**config.mk**
```make
export PLATFORM = asap7
export DESIGN_NAME = alu_cmd_sequencer_flat
export DESIGN_NICKNAME = d
export VERILOG_FILES = /design/src/rtl/alu_seq_pkg.sv /design/src/rtl/alu_cmd_sequencer_if.sv /design/src/rtl/alu_cmd_fifo.sv /design/src/rtl/alu_cmd_sequencer.sv /design/src/flat_wrapper.sv
export SDC_FILE = /design/constraint.sdc
export NUM_CORES = 1
export LEC_CHECK = 0
export BUFFER_PORTS_ARGS = -buffer_cell BUFx2_ASAP7_75t_R
export CAP_MARGIN = 20
export CORE_UTILIZATION = 53
export CORNER = BC
export DETAILED_ROUTE_END_ITERATION = 8
export HOLD_SLACK_MARGIN = 15.0
export PLACE_DENSITY = 0.78
export SLEW_MARGIN = 20
export SYNTH_ARGS = -nofsm -noshare
export SYNTH_HDL_FRONTEND = slang
export SYNTH_SLANG_ARGS = --single-unit
```
**constraint.sdc**
```tcl
# times in ps, capacitances in fF
create_clock -name clk -period 170 [get_ports clk]
set_input_delay 51 -clock clk [delete_from_list [all_inputs] [get_ports clk]]
set_output_delay 51 -clock clk [all_outputs]
set_load 5 [all_outputs]
```
**src/rtl/alu_seq_pkg.sv**
```systemverilog
// rtl/alu_seq_pkg.sv - shared types and constants for the alumain command sequencer
package alu_seq_pkg;

    localparam int W_DEF  = 6;
    localparam int FW_DEF = 3;

    typedef enum logic [1:0] {
        S_IDLE   = 2'd0,
        S_SETTLE = 2'd1,
        S_RESP   = 2'd2
    } seq_state_t;

    // alumain function selects; every code yields a 1-bit compare result
    localparam logic [FW_DEF-1:0] FXN_AEQB  = 3'b000;
    localparam logic [FW_DEF-1:0] FXN_ANEB  = 3'b001;
    localparam logic [FW_DEF-1:0] FXN_AGTB  = 3'b010;
    localparam logic [FW_DEF-1:0] FXN_AGEB  = 3'b011;
    localparam logic [FW_DEF-1:0] FXN_ALT   = 3'b100;
    localparam logic [FW_DEF-1:0] FXN_ALEB  = 3'b101;
    localparam logic [FW_DEF-1:0] FXN_AZERO = 3'b110;
    localparam logic [FW_DEF-1:0] FXN_BZERO = 3'b111;

    typedef struct packed {
        logic [W_DEF-1:0]  a;
        logic [W_DEF-1:0]  b;
        logic [FW_DEF-1:0] fxn;
    } cmd_t;

endpackage

```
**src/rtl/alu_cmd_sequencer_if.sv**
```systemverilog
// rtl/alu_cmd_sequencer_if.sv - command and response handshake channels of the sequencer
interface alu_cmd_sequencer_if #(
    parameter int W  = 6,
    parameter int FW = 3
);
    logic          cmd_valid;
    logic          cmd_ready;
    logic [W-1:0]  cmd_a;
    logic [W-1:0]  cmd_b;
    logic [FW-1:0] cmd_fxn;

    logic          resp_valid;
    logic          resp_ready;
    logic          resp_result;
    logic [W-1:0]  resp_a;
    logic [W-1:0]  resp_b;
    logic [FW-1:0] resp_fxn;

    modport slave (
        input  cmd_valid, cmd_a, cmd_b, cmd_fxn, resp_ready,
        output cmd_ready, resp_valid, resp_result, resp_a, resp_b, resp_fxn
    );

    modport master (
        output cmd_valid, cmd_a, cmd_b, cmd_fxn, resp_ready,
        input  cmd_ready, resp_valid, resp_result, resp_a, resp_b, resp_fxn
    );
endinterface

```
**src/rtl/alu_cmd_fifo.sv**
```systemverilog
// rtl/alu_cmd_fifo.sv - synchronous command FIFO, no bypass, power-of-two depth
module alu_cmd_fifo
    import alu_seq_pkg::*;
#(
    parameter type word_t = cmd_t,
    parameter int  DEPTH  = 4,
    localparam int AW     = $clog2(DEPTH),
    localparam int CW     = $clog2(DEPTH + 1)
) (
    input  logic          clk,
    input  logic          rst,
    input  logic          push,
    input  word_t         push_data,
    input  logic          pop,
    output word_t         pop_data,
    output logic          full,
    output logic          empty,
    output logic [CW-1:0] count
);

    word_t         mem [DEPTH];
    logic [AW-1:0] wr_ptr;
    logic [AW-1:0] rd_ptr;
    logic          push_ok;
    logic          pop_ok;

    assign full     = (count == CW'(DEPTH));
    assign empty    = (count == '0);
    assign push_ok  = push && !full;
    assign pop_ok   = pop && !empty;
    assign pop_data = mem[rd_ptr];

    // pointers are exactly log2(DEPTH) wide so they wrap on their own
    always_ff @(posedge clk) begin
        if (rst) begin
            wr_ptr <= '0;
            rd_ptr <= '0;
            count  <= '0;
        end else begin
            if (push_ok) begin
                mem[wr_ptr] <= push_data;
                wr_ptr      <= wr_ptr + AW'(1);
            end
            if (pop_ok) begin
                rd_ptr <= rd_ptr + AW'(1);
            end
            case ({push_ok, pop_ok})
                2'b10:   count <= count + CW'(1);
                2'b01:   count <= count - CW'(1);
                default: ;
            endcase
        end
    end

endmodule

```
**src/rtl/alu_cmd_sequencer.sv**
```systemverilog
// rtl/alu_cmd_sequencer.sv - queues commands, drives alumain, captures and returns its result
module alu_cmd_sequencer
    import alu_seq_pkg::*;
#(
    parameter int  W      = W_DEF,
    parameter int  FW     = FW_DEF,
    parameter int  DEPTH  = 4,
    parameter int  SETTLE = 1,
    localparam int CW     = $clog2(DEPTH + 1)
) (
    input  logic               clk,
    input  logic               rst,
    alu_cmd_sequencer_if.slave bus,
    output logic [W-1:0]       alu_a,
    output logic [W-1:0]       alu_b,
    output logic [FW-1:0]      alu_fxn,
    input  logic               alu_result,
    output logic [CW-1:0]      fifo_count,
    output logic               busy,
    output logic [7:0]         done_count
);

    localparam int SCW = $clog2(SETTLE + 1);

    if (DEPTH < 2 || (DEPTH & (DEPTH - 1)) != 0) begin : g_bad_depth
        $error("alu_cmd_sequencer: DEPTH must be a power of two >= 2");
    end
    if (SETTLE < 1) begin : g_bad_settle
        $error("alu_cmd_sequencer: SETTLE must be >= 1");
    end

    typedef struct packed {
        logic [W-1:0]  a;
        logic [W-1:0]  b;
        logic [FW-1:0] fxn;
    } word_t;

    seq_state_t     state;
    seq_state_t     state_next;
    logic [SCW-1:0] settle_cnt;
    logic           pop;
    logic           capture;
    logic           resp_done;
    logic           fifo_full;
    logic           fifo_empty;
    word_t          push_word;
    word_t          head;

    logic           resp_valid_q;
    logic           resp_result_q;
    logic [W-1:0]   resp_a_q;
    logic [W-1:0]   resp_b_q;
    logic [FW-1:0]  resp_fxn_q;

    assign push_word     = '{a: bus.cmd_a, b: bus.cmd_b, fxn: bus.cmd_fxn};
    assign bus.cmd_ready = !fifo_full;

    alu_cmd_fifo #(
        .word_t (word_t),
        .DEPTH  (DEPTH)
    ) u_fifo (
        .clk       (clk),
        .rst       (rst),
        .push      (bus.cmd_valid),
        .push_data (push_word),
        .pop       (pop),
        .pop_data  (head),
        .full      (fifo_full),
        .empty     (fifo_empty),
        .count     (fifo_count)
    );

    always_ff @(posedge clk) begin
        if (rst) begin
            state <= S_IDLE;
        end else begin
            state <= state_next;
        end
    end

    always_comb begin
        state_next = state;
        pop        = 1'b0;
        capture    = 1'b0;
        resp_done  = 1'b0;
        case (state)
            S_IDLE: begin
                if (!fifo_empty) begin
                    pop        = 1'b1;
                    state_next = S_SETTLE;
                end
            end
            S_SETTLE: begin
                if (settle_cnt == SCW'(SETTLE - 1)) begin
                    capture    = 1'b1;
                    state_next = S_RESP;
                end
            end
            S_RESP: begin
                if (bus.resp_ready) begin
                    resp_done  = 1'b1;
                    state_next = S_IDLE;
                end
            end
            default: state_next = S_IDLE;
        endcase
    end

    // operands only move on a pop, so alumain sees a stable input through SETTLE and RESP
    always_ff @(posedge clk) begin
        if (rst) begin
            settle_cnt    <= '0;
            alu_a         <= '0;
            alu_b         <= '0;
            alu_fxn       <= '0;
            resp_valid_q  <= 1'b0;
            resp_result_q <= 1'b0;
            resp_a_q      <= '0;
            resp_b_q      <= '0;
            resp_fxn_q    <= '0;
            done_count    <= '0;
        end else begin
            if (pop) begin
                alu_a      <= head.a;
                alu_b      <= head.b;
                alu_fxn    <= head.fxn;
                settle_cnt <= '0;
            end else if (state == S_SETTLE) begin
                settle_cnt <= settle_cnt + SCW'(1);
            end
            if (capture) begin
                resp_valid_q  <= 1'b1;
                resp_result_q <= alu_result;
                resp_a_q      <= alu_a;
                resp_b_q      <= alu_b;
                resp_fxn_q    <= alu_fxn;
            end else if (resp_done) begin
                resp_valid_q <= 1'b0;
            end
            if (resp_done) begin
                done_count <= done_count + 8'd1;
            end
        end
    end

    assign bus.resp_valid  = resp_valid_q;
    assign bus.resp_result = resp_result_q;
    assign bus.resp_a      = resp_a_q;
    assign bus.resp_b      = resp_b_q;
    assign bus.resp_fxn    = resp_fxn_q;
    assign busy            = (state != S_IDLE) || !fifo_empty;

endmodule

```
**src/flat_wrapper.sv**
```systemverilog
// flat-port wrapper written by rule: the top's interface ports become plain ports
module alu_cmd_sequencer_flat import alu_seq_pkg::*;
#(
    parameter int  W      = W_DEF,
    parameter int  FW     = FW_DEF,
    parameter int  DEPTH  = 4,
    parameter int  SETTLE = 1,
    localparam int CW     = $clog2(DEPTH + 1)
)
  (clk, rst, alu_a, alu_b, alu_fxn, alu_result, fifo_count, busy, done_count, bus_cmd_valid, bus_cmd_a, bus_cmd_b, bus_cmd_fxn, bus_resp_ready, bus_cmd_ready, bus_resp_valid, bus_resp_result, bus_resp_a, bus_resp_b, bus_resp_fxn);
  alu_cmd_sequencer_if #(.W(W), .FW(FW)) bus_i ();
  input  logic clk;
  input  logic rst;
  output logic [W-1:0] alu_a;
  output logic [W-1:0] alu_b;
  output logic [FW-1:0] alu_fxn;
  input  logic alu_result;
  output logic [CW-1:0] fifo_count;
  output logic busy;
  output logic [7:0] done_count;
  input wire logic [$bits(bus_i.cmd_valid)-1:0] bus_cmd_valid;
  input wire logic [$bits(bus_i.cmd_a)-1:0] bus_cmd_a;
  input wire logic [$bits(bus_i.cmd_b)-1:0] bus_cmd_b;
  input wire logic [$bits(bus_i.cmd_fxn)-1:0] bus_cmd_fxn;
  input wire logic [$bits(bus_i.resp_ready)-1:0] bus_resp_ready;
  output wire logic [$bits(bus_i.cmd_ready)-1:0] bus_cmd_ready;
  output wire logic [$bits(bus_i.resp_valid)-1:0] bus_resp_valid;
  output wire logic [$bits(bus_i.resp_result)-1:0] bus_resp_result;
  output wire logic [$bits(bus_i.resp_a)-1:0] bus_resp_a;
  output wire logic [$bits(bus_i.resp_b)-1:0] bus_resp_b;
  output wire logic [$bits(bus_i.resp_fxn)-1:0] bus_resp_fxn;
  assign bus_i.cmd_valid = bus_cmd_valid;
  assign bus_i.cmd_a = bus_cmd_a;
  assign bus_i.cmd_b = bus_cmd_b;
  assign bus_i.cmd_fxn = bus_cmd_fxn;
  assign bus_i.resp_ready = bus_resp_ready;
  assign bus_cmd_ready = bus_i.cmd_ready;
  assign bus_resp_valid = bus_i.resp_valid;
  assign bus_resp_result = bus_i.resp_result;
  assign bus_resp_a = bus_i.resp_a;
  assign bus_resp_b = bus_i.resp_b;
  assign bus_resp_fxn = bus_i.resp_fxn;
  alu_cmd_sequencer #(.W(W), .FW(FW), .DEPTH(DEPTH), .SETTLE(SETTLE)) u_core (.clk(clk), .rst(rst), .bus(bus_i), .alu_a(alu_a), .alu_b(alu_b), .alu_fxn(alu_fxn), .alu_result(alu_result), .fifo_count(fifo_count), .busy(busy), .done_count(done_count));
endmodule
```
* Word level (Yosys, flattened, before mapping)
Memories as Yosys holds them, arrays and structs flattened. A register that Yosys moved wholly into a read port is not among the register bits. Index checks and enable logic that the tools add are counted. W data, S select, Z words.
Storage, ports and cells: output and inout port bits 45, register bits after elaboration 35, bits in writable memories 60, memories 1
Operators by class: reduce and logical (&&, ||, !) cells 12, equality and inequality tests 8, add/subtract/negate cells 6, muxes and demuxes 16
Memory list:
- u_core.u_fifo.mem | depth 4, bits a word 15, rd ports 1, clocked after memory_dff 1, wr ports 1, RTL line alu_cmd_fifo.sv:21 | word_t mem [DEPTH];
Operators with widths (number):
- $mux W1 | 11
- $add A8 B1 Y8 const B | 1
- $mux W2 | 3
- $ne A2 B2 Y1 const B | 3
- $pmux W2 S3 | 1
- $pmux W3 S2 | 1
- $reduce_bool A2 Y1 | 3
- $add A2 B1 Y2 const B | 2
- $eq A2 B1 Y1 const B | 2
- $eq A2 B2 Y1 const B | 2
- $add A3 B1 Y3 const B | 1
- $eq A3 B3 Y1 const B | 1
- $logic_not A3 Y1 | 1
- $reduce_and A3 Y1 | 1
- $sub A3 B1 Y3 const B | 1
- $logic_and A1 B1 Y1 | 2
- $logic_not A1 Y1 | 2
- $logic_not A2 Y1 | 1
- $reduce_or A2 Y1 | 1
- $add A1 B1 Y1 const B | 1
- $logic_or A1 B1 Y1 | 1

* Longest topological paths before layout
Gate-level depths: netlist (run 1).
depth after elaboration 6, depth in mapped cells 6, depth with buffers taken out 4

* Hierarchy
A second synthesis (run 1) with hierarchy kept.
Second synthesis, totals: cells, all modules 603, area total of the unflattened synthesis 74.489 um^2
By module, submodules not included:
- alu_cmd_fifo | times used 1, area each 48.741 um^2, cells each 402
- alu_cmd_sequencer | times used 1, area each 25.748 um^2, cells each 201

* Worst setup path after synthesis (run 1)
Ideal clock, no wire load.
kind reg2reg, start point register u_core.u_fifo.count[0], end point memory u_core.u_fifo.mem[0][0] (netlist bit), path slack -2.9 ps, data required time 155.0 ps, arrival 157.9 ps, clock period less this slack 172.9 ps, library setup time 15.0 ps, buffers on the path 1, cell stages (with the launch flop) 6, cells stage by stage DFFHQNx1 > AND2x4 > AOI21x1 > BUFx6f > AND3x1 > AO21x2
On the way: word-level cells in the longest chain between the ends 6
RTL lines:
- from (decl) | RTL line alu_cmd_fifo.sv:18 | output logic [CW-1:0] count
- from (signal assigned) | RTL line alu_cmd_fifo.sv:48 | 2'b10: count <= count + CW'(1);
- from (signal assigned) | RTL line alu_cmd_fifo.sv:49 | 2'b01: count <= count - CW'(1);
- $eq A3 B3 Y1 | RTL line alu_cmd_fifo.sv:27 | assign full = (count == CW'(DEPTH));
- $logic_not A1 Y1 | RTL line alu_cmd_fifo.sv:29 | assign push_ok = push && !full;
- $logic_and A1 B1 Y1 | RTL line alu_cmd_fifo.sv:29
- $mux W1 | RTL line alu_cmd_fifo.sv:40 | if (push_ok) begin
- $mux W1 | RTL line alu_cmd_fifo.sv:35 | if (rst) begin
- $mux W1 (not written as such) | RTL line alu_cmd_fifo.sv:41 | mem[wr_ptr] <= push_data;
- to (decl) | RTL line alu_cmd_fifo.sv:21
Every way passes these cells.

* Worst setup path in the final report (run 1)
start point register u_core.u_fifo.count[0], end point output port busy
On the way: word-level cells in the longest chain between the ends 3
RTL lines:
- $logic_not A3 Y1 | RTL line alu_cmd_fifo.sv:28 | assign empty = (count == '0);
- $logic_not A1 Y1
- $logic_or A1 B1 Y1 | RTL line alu_cmd_sequencer.sv:151 | assign busy = (state != S_IDLE) || !fifo_empty;
- to (decl) | RTL line flat_wrapper.sv:19 | output logic busy;
Every way passes these cells.

==> run summary, run 1 <==
Run status -> complete, but fails checks
Failing checks -> negative setup slack
Overall via count from detail_route -> 5,648
Setup clock skew after layout -> 4.33 ps
Depth of the worst register-to-register path -> 8
Global routing usage summed across all routing layers -> 0.0920
Clock tree from TritonCTS -> done
Share of the synthesized netlist area taken by xor and xnor gates -> 0.00871
Final Hold Viols -> 0
Buffer levels on the longest clock path -> 2
Dominant synthesized flop cell -> DFFHQNx1_ASAP7_75t_R
Setup slack after layout -> -38.6 ps
Maximum number of pins on one net before global-route repair -> 62
Adder-cell share of the synthesized area -> 0
RSZ-0062 raised after global routing -> true
# DRC -> 0
Cell types with the highest counts after synthesis -> 110 x DFFHQNx1_ASAP7_75t_R, 109 x INVx1_ASAP7_75t_R, 69 x NAND2x1_ASAP7_75t_R, 56 x OR3x1_ASAP7_75t_R, 50 x OA21x2_ASAP7_75t_R
Share of the cycle needed by the critical path after routing -> 1.23
Compound-Gate Fraction of Synth Area -> 0.204
Critical path start-end classification -> register to output port
Overflow left after global routing -> 0
Top achievable clock speed -> 4790 MHz
Async S/R FF share, synth -> 0
Portion of synthesized cell area occupied by the leading cell type -> 0.435
Sequential-to-total area share from yosys stat -> 0.435
Num CTS Buffers -> 9
Die Y -> 13.8 um
Ports -> 65
Layout-stage area growth over the synthesis result -> 28.1%
CTS H-tree depth -> 3
Unique cell type count in the Yosys netlist -> 34
Routability Congestion -> 0.540
Final Core Density -> 0.694
Cell chosen for the clock root -> BUFx4_ASAP7_75t_R
Warnings from Yosys -> 1
Dominant combinational cell family by area after synthesis -> simple AND/OR/NAND/NOR gates
Startpoint types -> register
Area of the die -> 190 um2
Worst hold slack -> 16.6 ps
Insertion delay of the later-clocked pin in the worst-skew pair -> 50 ps
Remaining antenna violation count -> 0
Type of the most critical hold path -> input pin to register
Syn Inst Count -> 597
Number of flip-flops and latches in the synthesized netlist -> 110
Die Span X -> 13.8 um
Count of cells along the worst hold path -> 2
Pins Over Slew Limit -> 0
Number of inserted diodes -> 0
Top cell type by total area after synthesis -> DFFHQNx1_ASAP7_75t_R
Number of global-route vias before repair -> 4,884
Synth Net Count -> 617
Clock sink count -> 110
Crit path capture type -> output port
Post-place instance area -> 81.5 um2
Via-to-Cell Ratio -> 6.65
Reg clk slew, reported paths -> 23 ps
Max-cap violation count -> 0
Post-route cell area -> 94.4 um2
Remaining max-slew budget at the tightest pin -> 0.763
Biggest area contributors in the synthesized netlist -> DFFHQNx1_ASAP7_75t_R 44%, NAND2x1_ASAP7_75t_R 8.2%, OA211x2_ASAP7_75t_R 7.6%, OA21x2_ASAP7_75t_R 6.9%, OR3x1_ASAP7_75t_R 6.6%
Area share of and/or/nand/nor cells after synthesis -> 0.238
Slew of the pin with the lowest slew margin -> 75.8 ps
Port Buffer Count -> 64
Leakage dissipation -> 69.1 nW
Starting DRT DRC Count -> 107
Synthesized area per cell -> 0.123 um2
Std-Cell Rows -> 43
Final setup violation count -> 95
Critical path required time -> 119 ps
Initial cell density of the core -> 0.542
Net count, final -> 781
Final routed wire length divided by cell count -> 1.90 um
First-pass detailed-route iteration total -> 4
Global-route wire length before repair -> 2290 um
Peak supply drop -> 15.0 mV
Critical-path maximum fanout -> 3
Cell with the most instances after synthesis -> DFFHQNx1_ASAP7_75t_R
Hpwl dp -> 957 um
Total wirelength of the detailed-routed design -> 1620 um
Combined area of all synthesized cells -> 73.7 um2
Share of post-route cells with drive strength above 1 -> 0.476
WP data arrival -> 158 ps
Pwr Density -> 47,600 nW/um2
Placeable core area -> 136 um2
Final period demand of the worst path -> 209 ps
==> power breakdown <==
part / switching, mW / internal (mW) / leakage (nW) / total, mW
Clock: 0.304 / 0.235 / 1.32 / 0.539
Sequential: 0.174 / 1.51 / 17.2 / 1.69
Combinational: 1.05 / 1.22 / 50.6 / 2.27
Total: 1.53 / 2.96 / 69.1 / 4.49
==> worst max-delay path, stage by stage (launching register included) <==
cell and delay [ps]:
DFFHQNx2_ASAP7_75t_R 47, BUFx6f_ASAP7_75t_R 16, AND3x4_ASAP7_75t_R 19, NAND2x2_ASAP7_75t_R 9, BUFx6f_ASAP7_75t_R 15
==> cell type report <==
class                      instances  area [um2]
clock buffer                      13        1.62
fill                             620        41.6
inverter                         112        5.22
multi-input combinational        343        34.6
sequential                       110        32.1
tap                               86        2.51
timing repair buffer             185        18.4
==> registers in the layout, summed over array words and instances (netlist names) <==
register and cells:
u_core.u_fifo.mem 60, u_core.done_count 8, u_core.alu_a 6, u_core.alu_b 6, u_core.bus.resp_a 6, u_core.bus.resp_b 6
u_core.alu_fxn 3, u_core.bus.resp_fxn 3, u_core.u_fifo.count 3, u_core.state 2, u_core.u_fifo.rd_ptr 2, u_core.u_fifo.wr_ptr 2
u_core.bus.resp_result 1, u_core.bus.resp_valid 1, u_core.settle_cnt 1
==> routing by layer <==
layer / up-vias / wire, um / global-route usage / share of wire
M7: - / 0 / 0 / 0
M4: 43 / 156 / 0.0255 / 0.096
M2: 2965 / 569 / 0.203 / 0.35
M3: 355 / 852 / 0.192 / 0.53
M5: 0 / 38 / 0.0257 / 0.024
M1: 2285 / - / - / -
M6: 0 / 0 / 0 / 0
==> per-stage QoR <==
step                setup slack [ps]  std cells  power (mW)  setup TNS, ps
global route                   -44.5        849        4.62          -1221
CTS                            -40.3        799        4.24           -651
global placement               -14.7        745        3.51           -417
finish                         -38.6        849        4.49           -841
floorplan                      0.554        597        3.20              0
detailed placement             -16.7        745        3.53           -471
==> repair_timing <==
action,in CTS,in global routing
hold buffers,0,4
endpoints found under the setup margin,36,118
pin swaps,13,50
hold endpoints to repair,0,4
cloned,0,11
setup buffers,41,36
resized for setup,63,70
==> path summary, 6_finish.rpt <==
path,from,endpoint,slack [ps]
hold / removal,bus_cmd_a[0],u_core.u_fifo.mem[3][9]$_DFFE_PP_,17
setup / recovery,u_core.u_fifo.count[0]$_SDFFE_PP0P_,busy,-39
hold reg to reg,u_core.u_fifo.mem[3][6]$_DFFE_PP_,u_core.u_fifo.mem[3][6]$_DFFE_PP_,46
setup reg to reg,u_core.u_fifo.count[1]$_SDFFE_PP0P_,u_core.alu_b[0]$_SDFFE_PP0P_,-19
==> cell usage in the layout (no fill, tap or decap), types with 9 or more instances in the layout <==
| cell type | synthesis | final |
|---|---|---|
| INVx1_ASAP7_75t_R | 109 | 98 |
| AO21x1_ASAP7_75t_R | 29 | 29 |
| BUFx4_ASAP7_75t_R | 0 | 9 |
| INVx2_ASAP7_75t_R | 2 | 9 |
| BUFx6f_ASAP7_75t_R | 8 | 38 |
| OA211x2_ASAP7_75t_R | 48 | 48 |
| AND3x1_ASAP7_75t_R | 41 | 40 |
| BUFx2_ASAP7_75t_R | 19 | 26 |
| NAND2x2_ASAP7_75t_R | 2 | 15 |
| DFFHQNx1_ASAP7_75t_R | 110 | 106 |
| BUFx3_ASAP7_75t_R | 7 | 120 |
| AO21x2_ASAP7_75t_R | 11 | 12 |
| OA21x2_ASAP7_75t_R | 50 | 50 |
| OR3x1_ASAP7_75t_R | 56 | 56 |
| NAND2x1_ASAP7_75t_R | 69 | 56 |
==> logic make-up (layout without fill, tap and decap cells) <==
group | after synthesis | in the layout
AO/OA/AOI/OAI | 143 | 145
buffers and inverters | 148 | 310
AND/OR/NAND/NOR | 192 | 194
XOR/XNOR | 4 | 4
flip-flops | 110 | 110
Note: power is estimated with default switching activity, not from simulation.
==> run 2, diff against run 1 <==
--- a/config.mk
+++ b/config.mk
@@ -16,3 +16,4 @@
 export SYNTH_ARGS = -nofsm -noshare
 export SYNTH_HDL_FRONTEND = slang
 export SYNTH_SLANG_ARGS = --single-unit
+export TNS_END_PERCENT = 5
==> run summary, run 2 (synthesis results as in run 1) <==
Run status -> complete, but fails checks
Failing checks -> negative setup slack
M4 global-route usage -> 0.0271
Via-to-Cell Ratio -> 6.76
Final period demand of the worst path -> 209 ps
Power dissipated by switching net loads -> 1.44 mW
Most common cell after layout, fill and taps aside -> DFFHQNx1_ASAP7_75t_R
Critical path required time -> 119 ps
Fraction of power consumed by the clock network -> 0.127
Remaining antenna violation count -> 0
Number of non-filler instances in the completed layout -> 784
Standard cell with the maximum stage delay on the critical path -> DFFHQNx2_ASAP7_75t_R
Most used cells in the layout excluding fill and tap cells -> 106 x DFFHQNx1_ASAP7_75t_R, 98 x INVx1_ASAP7_75t_R, 68 x NAND2x1_ASAP7_75t_R
Maximum number of pins on one net before global-route repair -> 62
Critical path, cell by cell -> BUFx6f > AND3x4 > NAND2x2 > BUFx6f
Net count, final -> 716
Final setup violation count -> 91
Most numerous cell on the critical path -> BUFx6f_ASAP7_75t_R
Grt M2 use -> 0.199
Pins Over Slew Limit -> 0
Pwr Density -> 48,200 nW/um2
Hpwl dp -> 957 um
Global-route wire length before repair -> 2200 um
Die Y -> 13.8 um
Number of global-route vias before repair -> 4,670
Reg clk slew, reported paths -> 22 ps
Num CTS Buffers -> 9
Critical-path maximum fanout -> 3
Std-Cell Rows -> 43
Critical path start-end classification -> register to output port
Clock tree from TritonCTS -> done
Type of the most critical hold path -> input pin to register
Port Buffer Count -> 64
Register with the most flip-flops -> u_core.u_fifo.mem
Cell chosen for the clock root -> BUFx4_ASAP7_75t_R
Registers with the most flip-flops -> u_core.u_fifo.mem (60), u_core.done_count (8)
Crit path capture type -> output port
Top achievable clock speed -> 4780 MHz
Global routing usage on M3 -> 0.179
Initial cell density of the core -> 0.542
Total wirelength of the detailed-routed design -> 1390 um
Global routing usage summed across all routing layers -> 0.0883
Combinational Power Share -> 0.474
Insertion delay of the later-clocked pin in the worst-skew pair -> 50 ps
Count of placed standard cells including taps -> 745
Share of the cycle needed by the critical path after routing -> 1.23
Slew of the pin with the lowest slew margin -> 108 ps
First-pass detailed-route iteration total -> 3
Final Hold Viols -> 0
Setup slack after layout -> -39.0 ps
Overflow left after global routing -> 0
Switching Fraction -> 0.343
Sequential share of power -> 0.399
Cell type group with the largest total delay on the critical path -> flip-flops
Placeable core area -> 136 um2
Startpoint types -> register
Worst hold slack -> 18.2 ps
WP data arrival -> 158 ps
CTS H-tree depth -> 3
Die Span X -> 13.8 um
Flip-flop count of the largest register after layout -> 60
Leakage dissipation -> 60.2 nW
Starting DRT DRC Count -> 118
# DRC -> 0
Clock sink count -> 110
Routability Congestion -> 0.540
Max-cap violation count -> 0
Ports -> 65
Layout-stage area growth over the synthesis result -> 18.7%
Final routed wire length divided by cell count -> 1.77 um
Internal power contribution -> 2.77 mW
Area of the die -> 190 um2
Number of buffers and inverters on the critical path -> 2
Overall via count from detail_route -> 5,302
RSZ-0062 raised after global routing -> true
Buffer levels on the longest clock path -> 2
Fill count -> 684
Peak supply drop -> 14.4 mV
Busiest metal layer after global routing -> M2
Share of post-route cells with drive strength above 1 -> 0.413
Number of inserted diodes -> 0
Remaining max-slew budget at the tightest pin -> 0.662
Setup clock skew after layout -> 4.12 ps
Delay of the slowest cell on the worst path -> 47 ps
[run 2: repair_timing]
item / 4_1_cts / 5_1_grt
setup endpoints to repair: 36 / 102
setup buffers: 5 / 9
hold buffers: 0 / 12
resized for setup: 67 / 38
hold endpoints to repair: 0 / 13
pin swaps: 3 / 33
[run 2: final timing paths]
kind / from / to / slack, ps / depth (start not counted)
hold reg to reg: u_core.done_count[6]$_SDFFE_PP0P_ / u_core.done_count[6]$_SDFFE_PP0P_ / 40 / 1
setup reg to reg: u_core.u_fifo.rd_ptr[1]$_SDFFE_PP0P_ / u_core.alu_b[3]$_SDFFE_PP0P_ / -25 / 5
setup / recovery: u_core.u_fifo.count[0]$_SDFFE_PP0P_ / busy / -39 / 4
hold / removal: bus_cmd_b[0] / u_core.u_fifo.mem[3][3]$_DFFE_PP_ / 18 / 2
[run 2: stage by stage]
stage	area [um2]	setup TNS, ps	utilization	total power [mW]	setup slack (ps)
after floorplan	73.7	0	-	3.20	0.554
after global placement	81.5	-417	0.599	3.51	-14.7
after detailed placement	81.5	-471	0.599	3.53	-16.7
after CTS	85.0	-362	0.625	4.13	-40.3
after global routing	87.5	-1387	0.643	4.34	-45.5
final	87.5	-1022	0.643	4.21	-39.0
[run 2: final cells by class]
class / instances / area (um2) / area share
Multi-Input combinational cell: 339 / 33.4 / 0.382
Inverter: 112 / 5.25 / 0.0600
Tap cell: 86 / 2.51 / 0.0287
Clock buffer: 13 / 1.62 / 0.0185
Sequential cell: 110 / 32.1 / 0.367
Timing Repair Buffer: 124 / 12.5 / 0.143
[run 2: routing by layer]
metal | share of wire | wire (um)
M7 | 0 | 0
M6 | 0 | 0
M5 | 0.025 | 35
M4 | 0.084 | 116
M3 | 0.50 | 691
M2 | 0.39 | 544
[run 2: power by group through the flow]
stage	clock network (mW)	registers (mW)	logic (mW)
final	0.535	1.68	1.99
after global routing	0.564	1.70	2.07
after CTS	0.539	1.68	1.91
after detailed placement	0	1.72	1.80
after global placement	0	1.72	1.78
after floorplan	0	1.72	1.48
